### config.mk
export PLATFORM = asap7
export DESIGN_NAME = fc_argmax_sink
export DESIGN_NICKNAME = d
export VERILOG_FILES = /design/src/rtl/fc_sink_pkg.sv /design/src/rtl/fc_sink_counter.sv /design/src/rtl/fc_argmax_sink.sv
export SDC_FILE = /design/constraint.sdc
export NUM_CORES = 1
export LEC_CHECK = 0
export ABC_AREA = 0
export BUFFER_PORTS_ARGS = -buffer_cell BUFx2_ASAP7_75t_R
export CORE_MARGIN = 3
export CORE_UTILIZATION = 40
export CORNER = WC
export DETAILED_ROUTE_END_ITERATION = 16
export PLACE_DENSITY = 0.62
export SLEW_MARGIN = 15
export SYNTH_ARGS = -nofsm -noshare
export SYNTH_HDL_FRONTEND = slang
export SYNTH_HIERARCHICAL = 1
export SYNTH_MINIMUM_KEEP_SIZE = 0
export SYNTH_SLANG_ARGS = --single-unit
### constraint.sdc
# times in ps, capacitances in fF
create_clock -name clk -period 1155 [get_ports clk]
set_input_delay 115.5 -clock clk [delete_from_list [all_inputs] [get_ports clk]]
set_output_delay 115.5 -clock clk [all_outputs]
set_load 1 [all_outputs]
### src/rtl/fc_sink_pkg.sv
// fc_sink_pkg: shared state encoding, index-width helper and default element width
package fc_sink_pkg;
  typedef enum logic [0:0] {COLLECT = 1'b0, REPORT = 1'b1} state_t;
  localparam int T_DEFAULT = 16;
  function automatic int idx_width(input int m);
    return (m > 1) ? $clog2(m) : 1;
  endfunction
endpackage

### src/rtl/fc_sink_counter.sv
// fc_sink_counter: modulo-M element counter with last-element flag
module fc_sink_counter #(
  parameter int M    = 6,
  parameter int IDXW = 3
) (
  input  logic            clk,
  input  logic            reset,
  input  logic            i_incr,
  output logic [IDXW-1:0] o_cnt,
  output logic            o_last
);
  logic [IDXW-1:0] r_cnt;
  assign o_last = (r_cnt == IDXW'(M - 1));
  assign o_cnt  = r_cnt;
  // advance on every accepted element, wrapping after the M-th
  always_ff @(posedge clk) begin
    if (reset) r_cnt <= '0;
    else if (i_incr) r_cnt <= o_last ? '0 : r_cnt + IDXW'(1);
  end
endmodule

### src/rtl/fc_argmax_sink.sv
// fc_argmax_sink: argmax over an M-element stream; FC_ARGMAX_STORE_EN adds a readable element store
module fc_argmax_sink
  import fc_sink_pkg::*;
#(
  parameter int M    = 6,
  parameter int T    = T_DEFAULT,
  parameter int IDXW = idx_width(M)
) (
  input  logic                clk,
  input  logic                reset,
  input  logic                in_valid,
  output logic                in_ready,
  input  logic signed [T-1:0] in_data,
  output logic                out_valid,
  input  logic                out_ready,
  output logic [IDXW-1:0]     out_index,
  output logic signed [T-1:0] out_value
`ifdef FC_ARGMAX_STORE_EN
  ,
  input  logic [IDXW-1:0]     rd_addr,
  output logic [T-1:0]        rd_data
`endif
);
  state_t              r_state;
  logic signed [T-1:0] r_max_val;
  logic [IDXW-1:0]     r_max_idx;
  logic                w_accept, w_last, w_take;
  logic [IDXW-1:0]     w_cnt;
  logic signed [T-1:0] w_win_val;
  logic [IDXW-1:0]     w_win_idx;

  assign in_ready  = (r_state == COLLECT);
  assign w_accept  = in_valid && in_ready;
  // first element always seeds the maximum; later ones must be strictly greater so ties keep the earliest index
  assign w_take    = (w_cnt == '0) || (in_data > r_max_val);
  assign w_win_val = w_take ? in_data : r_max_val;
  assign w_win_idx = w_take ? w_cnt : r_max_idx;

  fc_sink_counter #(.M(M), .IDXW(IDXW)) u_cnt (
    .clk   (clk),
    .reset (reset),
    .i_incr(w_accept),
    .o_cnt (w_cnt),
    .o_last(w_last)
  );

  // running maximum, result registers and COLLECT/REPORT state
  always_ff @(posedge clk) begin
    if (reset) begin
      r_state   <= COLLECT;
      r_max_val <= '0;
      r_max_idx <= '0;
      out_valid <= 1'b0;
      out_index <= '0;
      out_value <= '0;
    end else if (w_accept) begin
      r_max_val <= w_win_val;
      r_max_idx <= w_win_idx;
      if (w_last) begin
        out_index <= w_win_idx;
        out_value <= w_win_val;
        out_valid <= 1'b1;
        r_state   <= REPORT;
      end
    end else if (r_state == REPORT && out_ready) begin
      out_valid <= 1'b0;
      r_state   <= COLLECT;
    end
  end

`ifdef FC_ARGMAX_STORE_EN
  logic [T-1:0] r_mem [M];
  // element store, deliberately not cleared by reset
  always_ff @(posedge clk) begin
    if (w_accept) r_mem[w_cnt] <= in_data;
  end
  assign rd_data = (int'(rd_addr) < M) ? r_mem[rd_addr] : '0;
`endif
endmodule

==> flow_metrics.tcl, run 1 <==
set metrics [dict create \
    hold_path_end "r_state" \
    dieArea_um2 256 \
    cts_hold_buf 0 \
    power.share.combinational_pct 21.2 \
    fmax_ghz 1.51 \
    m2_length_um 352 \
    grt_setup_unrepaired "no" \
    gp_congestion 0.535 \
    criticalPathCategory "register to register" \
    final-setup-viol-count 0 \
    wl_m3_um 400 \
    ys_seq_area_share_pct 30.7 \
    post_cts_resized 0 \
    first_pass_iters 4 \
    power.density_nw_per_um2 1720 \
    crit_top_cell "OR5x1" \
    ys_warn_count 33 \
    yosysTopAreaCellShare_pct 30.7 \
    ys_top_cells_by_area "DFFHQNx1 31%, OA21x2 6.4%, OR4x1 6.1%" \
    multi_input_area_um2 22.8 \
    cts_setup_buffers 0 \
    grt_remaining_overflow 0 \
    diodes 0 \
    drive_above_1_share_pct 37.0 \
    chipWidth_um 16.0 \
    cts_sinks 42 \
    peakVddDrop_mv 0.500 \
    status "complete, no violations" \
    rrSetupSlack_ps 491 \
    vias 2858 \
    placeableCoreArea_um2 96.6 \
    hold-path-cell-count 3 \
    fin_setup_tns_ps 0 \
    io_buffers 40 \
    p_int_mw 0.0505 \
    die_y_um 16.0 \
    drt_iter0_markers 54 \
    r2r_end "r_max_val[0]" \
    wire_per_inst_um 2.18 \
    maxSlewHeadroom_pct 22.4 \
    sw_frac_of_total_pct 29.8 \
    hp-start "out_ready" \
    pwr-share-clk_pct 26.4 \
    fin_crit_sh_pct 57.5 \
    skew_ps 9.94 \
    fin_crit_ps 664 \
    drc 0 \
    io_pins 41 \
    start_kind "register" \
    p_leak_nw 522 \
    cts_buffers 5 \
    worstPathRequired_ps 1217 \
    place_ws_ps 472 \
    cts.clk_slew.worst_paths_ps 62 \
    holdCritPathClass "primary input to register" \
    hold_viol_final 0 \
    seqPwrFrac_pct 52.4 \
    syn-instance-count 317 \
    syn_nets 337 \
    cp_num_buf_inv 0 \
    crit_family "simple AND/OR/NAND/NOR gates" \
    reg2reg_from "r_max_val[13]" \
    grt_pass1_wl_mm 1.36 \
    syn_to_final_growth_pct 6.10 \
    fin_ws_ps 491 \
    slew_violations 0 \
    cts_tree "built" \
    clock_latency_ps 83 \
    htree_levels 2 \
    clock_path_buffers 2 \
    rows 36 \
    worst_slew_pin_slew_ps 248 \
    slowest_stage "OR3x1" \
    cts_root_buf "BUFx2" \
    syn_avg_cell_area_um2 0.126 \
    r2r_cells 6 \
    worst-path-max-fanout 18 \
    fill_cells 518 \
    critPathCaptureType "register" \
    routed-wl-m4_um 68 \
    maxCapViolations 0 \
    final-seq-area_um2 12.2 \
    yosysTopAreaCell "DFFHQNx1" \
    grt_usage_pct 4.00 \
    drt-total-wl_um 877 \
    finalNetCount 349 \
    ys_types 31 \
    via_per_inst 7.11 \
    initial_utilization_pct 41.3 \
    finish.utilization_pct 43.9 \
    ant_nets 0 \
    grt_max_degree 38 \
    slowest_delay_ps 129 \
    synth_area_um2 39.9 \
    first_global_vias 2580 \
    cp_cell_sequence "XNOR2x1, OR5x1, OR5x1, AOI21x1, OR3x1, AO21x1" \
    worst_ep_arrival_time_ps 726 \
    ys_ff_latch 42 \
    dp_hpwl_um 610 \
    power.switching_mw 0.0217 \
]
==> area by class of cell <==
class / count / share of cell area [%]
sequential: 42 / 28.9
inverter: 29 / 3.30
timing repair buffer: 42 / 7.23
tap: 72 / 4.96
multi-input combinational: 209 / 53.8
clock buffer: 8 / 1.79
==> layout by cell type (no fill, tap or decap), types with 2 or more instances in the layout <==
cell type	n
BUFx2	48
DFFHQNx1	42
INVx1	25
OA21x2	25
OR4x1	24
NAND2x1	23
NOR2x1	22
OA211x2	20
AO21x1	18
AND5x1	17
XNOR2x2	8
AOI21x1	7
AND2x2	6
XNOR2x1	5
AND3x1	5
OAI21x1	4
AOI211x1	4
XOR2x2	3
OR5x1	3
OR3x1	3
OR2x2	2
AO22x1	2
AOI22x1	2
INVx2	2
AO31x2	2
AND4x1	2
==> worst max path at each step <==
stage,to,start,depth (start not counted),slack [ps]
3_3_place_gp,r_max_val[4],in_data[14],7,482
5_1_grt,r_max_val[0],r_max_val[13],6,475
3_5_place_dp,r_max_val[0],in_data[14],7,472
4_1_cts,r_max_val[0],r_max_val[13],6,496
6_report,r_max_val[0],r_max_val[13],6,491
2_1_floorplan,out_value[4],r_max_val[14],8,598
==> synth_stat cells <==
master,n
AND2x2,6
AND3x1,5
AND4x1,2
AND5x1,17
AO211x2,1
AO21x1,18
AO22x1,2
AO31x2,2
AOI211x1,4
AOI21x1,7
AOI22x1,2
BUFx2,26
BUFx6f,11
DFFHQNx1,42
INVx1,26
INVx2,1
INVx4,1
INVx5,1
MAJx2,1
NAND2x1,23
NOR2x1,22
OA211x2,20
OA21x2,25
OAI21x1,4
OR2x2,2
OR3x1,3
OR4x1,24
OR5x1,3
XNOR2x1,5
XNOR2x2,8
XOR2x2,3
==> power by group through the flow <==
stage,Clock [mW],Combinational (mW),Sequential [mW]
2_1_floorplan,0,0.0130,0.0393
3_3_place_gp,0,0.0154,0.0396
3_5_place_dp,0,0.0154,0.0395
4_1_cts,0.0196,0.0155,0.0381
5_1_grt,0.0203,0.0163,0.0383
6_report,0.0192,0.0154,0.0381
==> tightest hold or removal path, delay by kind of cell <==
family / cells / cell delay, ps
compound gates: 1 / 34
buf+inv: 1 / 19
simple gates: 1 / 10
==> registers in the layout (all words and copies together) (netlist names) <==
name         count
u_cnt/o_cnt      3
r_max_idx        3
out_index        3
r_max_val       16
r_state          1
out_value       16
==> cell families (layout without fill, tap and decap cells) <==
logic type / Yosys count / after routing / share of synthesized area, %
adders and majority gates: 1 / 1 / 0.329
buffers and inverters: 66 / 79 / 12.2
AOI/OAI and AO/OA: 85 / 85 / 24.3
DFF: 42 / 42 / 30.7
and+or+nand+nor: 107 / 107 / 25.9
xor gates and xnor gates: 16 / 16 / 6.61
==> metrics by stage <==
step | hold WS (ps) | area, um2 | cells | power (mW)
floorplan | 102 | 39.9 | 317 | 0.0523
global placement | 106 | 41.6 | 394 | 0.0549
global route | 64.2 | 42.4 | 402 | 0.0748
finish | 70.0 | 42.4 | 402 | 0.0728
detailed placement | 105 | 41.6 | 394 | 0.0549
CTS | 67.2 | 42.4 | 402 | 0.0732
==> per-layer routing <==
layer | part of all wire, % | up-vias | global-route usage [%]
M6 | 0 | 0 | 0
M4 | 7.8 | 26 | 1.37
M5 | 6.5 | 0 | 2.13
M7 | 0 | - | 0
M3 | 46 | 146 | 7.34
M1 | - | 1138 | -
M2 | 40 | 1548 | 8.70
No activity file was read; power rests on OpenSTA's default activity.
==> run 2: changes to the inputs <==
- clock period: 1155 -> 616 ps (I/O delays scaled with it)
==> flow_metrics.tcl, run 2 (synthesis gave the netlist of run 1 again) <==
set metrics [dict create \
    status "complete, no violations" \
    place_ws_ps 54.4 \
    finalNetCount 354 \
    final_common_cell "BUFx2" \
    cp_num_buf_inv 0 \
    r2r_cells 6 \
    r2r_end "out_value[10]" \
    final-setup-viol-count 0 \
    fmax_ghz 1.73 \
    finalInstanceArea_um2 42.7 \
    multi_input_area_um2 22.8 \
    drive_above_1_share_pct 37.9 \
    rows 36 \
    fin_crit_sh_pct 93.8 \
    initial_utilization_pct 41.3 \
    m2_length_um 356 \
    hp-start "out_ready" \
    placed_area_um2 42.0 \
    slowest_stage "DFFHQNx1" \
    holdCritPathClass "primary input to register" \
    diodes 0 \
    hold_path_end "r_state" \
    slowest_delay_ps 123 \
    dp_hpwl_um 629 \
    skew_ps 8.96 \
    hold-path-cell-count 3 \
    cts_root_buf "BUFx2" \
    criticalPathCategory "register to register" \
    top_layer "M5" \
    power.density_nw_per_um2 3200 \
    worst-path-max-fanout 19 \
    hold_slack_ps 13.8 \
    io_buffers 40 \
    routed-wl-m4_um 86 \
    maxSlewHeadroom_pct 32.1 \
    top_regs "out_value: 16 flops, r_max_val: 16 flops" \
    cts_hold_buf 0 \
    cts.clk_slew.worst_paths_ps 62 \
    fin_crit_ps 578 \
    drt-total-wl_um 889 \
    worst_ep_arrival_time_ps 637 \
    cts_sinks 42 \
    clock_path_buffers 2 \
    dieArea_um2 256 \
    grt_max_degree 40 \
    placeableCoreArea_um2 96.6 \
    worst_slew_pin_slew_ps 217 \
    fill_cells 537 \
    gp_congestion 0.571 \
    die_y_um 16.0 \
    peakVddDrop_mv 0.888 \
    crit_family "compound AO/OA/AOI/OAI gates" \
    grt_setup_unrepaired "no" \
    drt_iter0_markers 57 \
    maxCapViolations 0 \
    ant_nets 0 \
    vias 2941 \
    io_pins 41 \
    htree_levels 2 \
    layout_common_cells "52 x BUFx2, 42 x DFFHQNx1, 25 x INVx1, 25 x OA21x2, 24 x OR4x1" \
    cp_cell_sequence "XNOR2x1, OR5x1, AOI211x1, AO211x2, AND2x2, OA211x2" \
    chipWidth_um 16.0 \
    first_global_vias 2635 \
    rrSetupSlack_ps 38 \
    syn_to_final_growth_pct 7.05 \
    drc 0 \
    wire_per_inst_um 2.18 \
    cts_setup_buffers 0 \
    grt_pass1_wl_mm 1.36 \
    slew_violations 0 \
    via_per_inst 7.23 \
    hold_viol_final 0 \
    post_cts_resized 0 \
    p_leak_nw 531 \
    fin_ws_ps 38.2 \
    grt_usage_pct 4.00 \
    wl_m3_um 386 \
    final-seq-area_um2 12.2 \
    cts_tree "built" \
    first_pass_iters 4 \
    reg2reg_from "r_max_val[14]" \
    grt_remaining_overflow 0 \
    cts_buffers 5 \
    worstPathRequired_ps 676 \
    start_kind "register" \
    clock_latency_ps 82 \
    critPathCaptureType "register" \
    fin_setup_tns_ps 0 \
]
==> run 2: cell count changes in the layout (fill, tap and decap cells not counted) <==
cell	before	now
BUFx3	0	1
BUFx2	48	52
==> run 2: power breakdown <==
group	internal, mW	switching (mW)
Clock	0.0154	0.0207
Sequential	0.0669	0.00424
Combinational	0.0130	0.0160
==> run 2: worst max-delay path by stage <==
| stage | startpoint | end | depth (start not counted) |
|---|---|---|---|
| finish | r_max_val[14] | out_value[10] | 6 |
| global route | r_max_val[14] | out_value[8] | 6 |
| CTS | r_max_val[14] | out_value[12] | 6 |
| detailed placement | r_max_val[14] | out_value[2] | 6 |
| global placement | r_max_val[14] | out_value[5] | 6 |
| floorplan | r_max_val[14] | out_value[4] | 8 |
==> run 2: per-layer routing <==
metal	vias up	track usage [%]
M1	1149	-
M2	1581	8.90
M3	183	7.21
M4	28	1.32
M5	0	2.13
M6	0	0
M7	-	0
==> run 2: worst reg2reg max path, stage by stage, from the launching register on <==
cell and delay (ps):
DFFHQNx1 123, XNOR2x1 45, OR5x1 90, AOI211x1 47, AO211x2 97, AND2x2 93, OA211x2 62
==> run 2: area by class of cell <==
| class | instances | area share (%) |
|---|---|---|
| Clock buffer | 8 | 1.77 |
| Inverter | 29 | 3.28 |
| Multi-Input combinational cell | 209 | 53.3 |
| Sequential cell | 42 | 28.7 |
| Tap cell | 72 | 4.91 |
| Timing Repair Buffer | 47 | 8.05 |
==> run 2: stage by stage <==
| stage | std cells | util (%) | power, mW |
|---|---|---|---|
| floorplan | 317 | - | 0.0975 |
| global placement | 399 | 43.5 | 0.103 |
| detailed placement | 399 | 43.5 | 0.103 |
| CTS | 407 | 44.2 | 0.137 |
| global route | 407 | 44.2 | 0.141 |
| finish | 407 | 44.2 | 0.137 |
==> run 3: changes to the inputs <==
- PLACE_DENSITY: 0.62 -> 0.61
- SYNTH_HIERARCHICAL: 1 -> unset
- SYNTH_MINIMUM_KEEP_SIZE: 0 -> unset
==> flow_metrics.tcl, run 3 <==
set metrics [dict create \
    cts_root_buf "BUFx2" \
    fmax_ghz 1.79 \
    finalInstanceArea_um2 42.9 \
    layout_common_cells "55 x BUFx2, 42 x DFFHQNx1, 37 x OA211x2" \
    worst_slew_pin_slew_ps 207 \
    synthFlopType "DFFHQNx1" \
    first_pass_iters 3 \
    vias 2910 \
    drt-total-wl_um 909 \
    worst_ep_arrival_time_ps 618 \
    grt_usage_pct 4.22 \
    cts_buffers 5 \
    cts.clk_slew.worst_paths_ps 63 \
    final-seq-area_um2 12.2 \
    ys_types 35 \
    ys_top_cells_by_area "DFFHQNx1 30%, OA211x2 11%, BUFx2 5.6%" \
    yosysTopAreaCellShare_pct 30.3 \
    fin_setup_tns_ps 0 \
    fin_ws_ps 58.6 \
    placed_area_um2 42.3 \
    initial_utilization_pct 41.7 \
    first_global_vias 2752 \
    syn_to_final_growth_pct 5.98 \
    async_flop_share_pct 0 \
    routed-wl-m4_um 54 \
    reg2reg_from "r_max_val[14]" \
    post_cts_resized 0 \
    maxCapViolations 0 \
    placeableCoreArea_um2 97.1 \
    grt_max_degree 39 \
    io_pins 41 \
    ant_nets 0 \
    criticalPathCategory "register to register" \
    yosysMostFrequentCell "DFFHQNx1" \
    synth_area_um2 40.4 \
    grt_setup_unrepaired "no" \
    ys_ff_latch 42 \
    hold_viol_final 0 \
    multi_input_area_um2 23.3 \
    final_common_cell "BUFx2" \
    top_regs "out_value: 16 flops, r_max_val: 16 flops" \
    yosysTopAreaCell "DFFHQNx1" \
    diodes 0 \
    final-setup-viol-count 0 \
    ys_seq_area_share_pct 30.3 \
    dp_hpwl_um 642 \
    wl_m3_um 432 \
    rows 36 \
    m2_length_um 366 \
    drc 0 \
    yosys-top-cells-count "42 x DFFHQNx1, 37 x OA211x2, 31 x BUFx2" \
    clock_latency_ps 83 \
    via_per_inst 7.01 \
    worst-path-max-fanout 14 \
    htree_levels 2 \
    critPathCaptureType "register" \
    maxSlewHeadroom_pct 35.3 \
    chipWidth_um 16.1 \
    drt_iter0_markers 61 \
    fill_cells 492 \
    ys_warn_count 1 \
    status "complete, no violations" \
    power.density_nw_per_um2 3080 \
    skew_ps 9.43 \
    cts_hold_buf 0 \
    worstPathRequired_ps 677 \
    gp_congestion 0.541 \
    hp-start "in_valid" \
    finalNetCount 362 \
    dieArea_um2 258 \
    grt_remaining_overflow 0 \
    io_buffers 40 \
    cts_tree "built" \
    syn_avg_cell_area_um2 0.123 \
    syn-instance-count 330 \
    place_ws_ps 74.5 \
    die_y_um 16.1 \
    cts_sinks 42 \
    peakVddDrop_mv 0.820 \
    cp-startpoint "r_max_val[14]" \
    wire_per_inst_um 2.19 \
    fin_crit_sh_pct 90.5 \
    syn_nets 350 \
    holdCritPathClass "primary input to register" \
    clock_path_buffers 2 \
    fin_crit_ps 557 \
    slew_violations 0 \
    p_leak_nw 540 \
    cts_setup_buffers 0 \
    start_kind "register" \
    grt_pass1_wl_mm 1.43 \
    drive_above_1_share_pct 50.1 \
]
[run 3: cell types whose count changed after synthesis, moves of 6 or more]
cell	previous run	this run
AND2x2	6	23
AND5x1	17	3
AOI21x1	7	1
OA211x2	20	37
OR4x1	24	9
OR4x2	0	9
XNOR2x2	8	2
[run 3: logic make-up after synthesis]
kind of cell / Yosys count / share of synthesized area [%]
adder cells (fa/ha/maj): 2 / 0.649
buffers and inverters: 68 / 12.1
AND/OR/NAND/NOR: 110 / 25.4
AO/OA/AOI/OAI: 97 / 27.1
flip-flops: 42 / 30.3
XOR/XNOR: 11 / 4.43
[run 3: stage by stage]
step	hold slack (ps)	std cells	util (%)	total power, mW
2_1_floorplan	81.2	330	-	0.0996
3_3_place_gp	83.9	407	43.5	0.104
3_5_place_dp	84.1	407	43.5	0.104
4_1_cts	9.61	415	44.1	0.133
5_1_grt	4.90	415	44.1	0.136
6_report	12.1	415	44.1	0.132
[run 3: layer usage]
layer,GRT usage [%],part of all wire [%]
M2,9.25,40
M3,8.25,48
M4,1.04,5.9
M5,1.92,6.2
M6,0,0
M7,0,0
[run 3: where the power goes]
group          internal, mW  total, mW  switching (mW)  leakage [nW]
sequential           0.0669     0.0710         0.00403           110
combinational        0.0144     0.0307          0.0159           423
clock               0.00954     0.0304          0.0208          7.66
[run 3: critical path: stages, from the launching register on]
cell and delay (ps):
DFFHQNx1 117, XOR2x2 62, AND4x1 49, OA211x2 54, AND3x1 43, OA31x2 61, BUFx2 67, OA211x2 55
AO21x1 25
[run 3: final timing paths]
| path | endpoint | slack (ps) | depth (start not counted) |
|---|---|---|---|
| min reg2reg | r_max_idx[1] | 84 | 1 |
| max | r_max_val[2] | 59 | 8 |
| min | r_max_idx[2] | 12 | 3 |
| max reg2reg | r_max_val[2] | 59 | 8 |
[run 3: layout make-up]
| type | instances | share of cell area, % |
|---|---|---|
| Clock inverter | 1 | 0.170 |
| Timing Repair Buffer | 49 | 8.37 |
| Inverter | 24 | 2.48 |
| Clock buffer | 7 | 1.19 |
| Tap cell | 72 | 4.90 |
| Multi-Input combinational cell | 220 | 54.3 |
| Sequential cell | 42 | 28.6 |
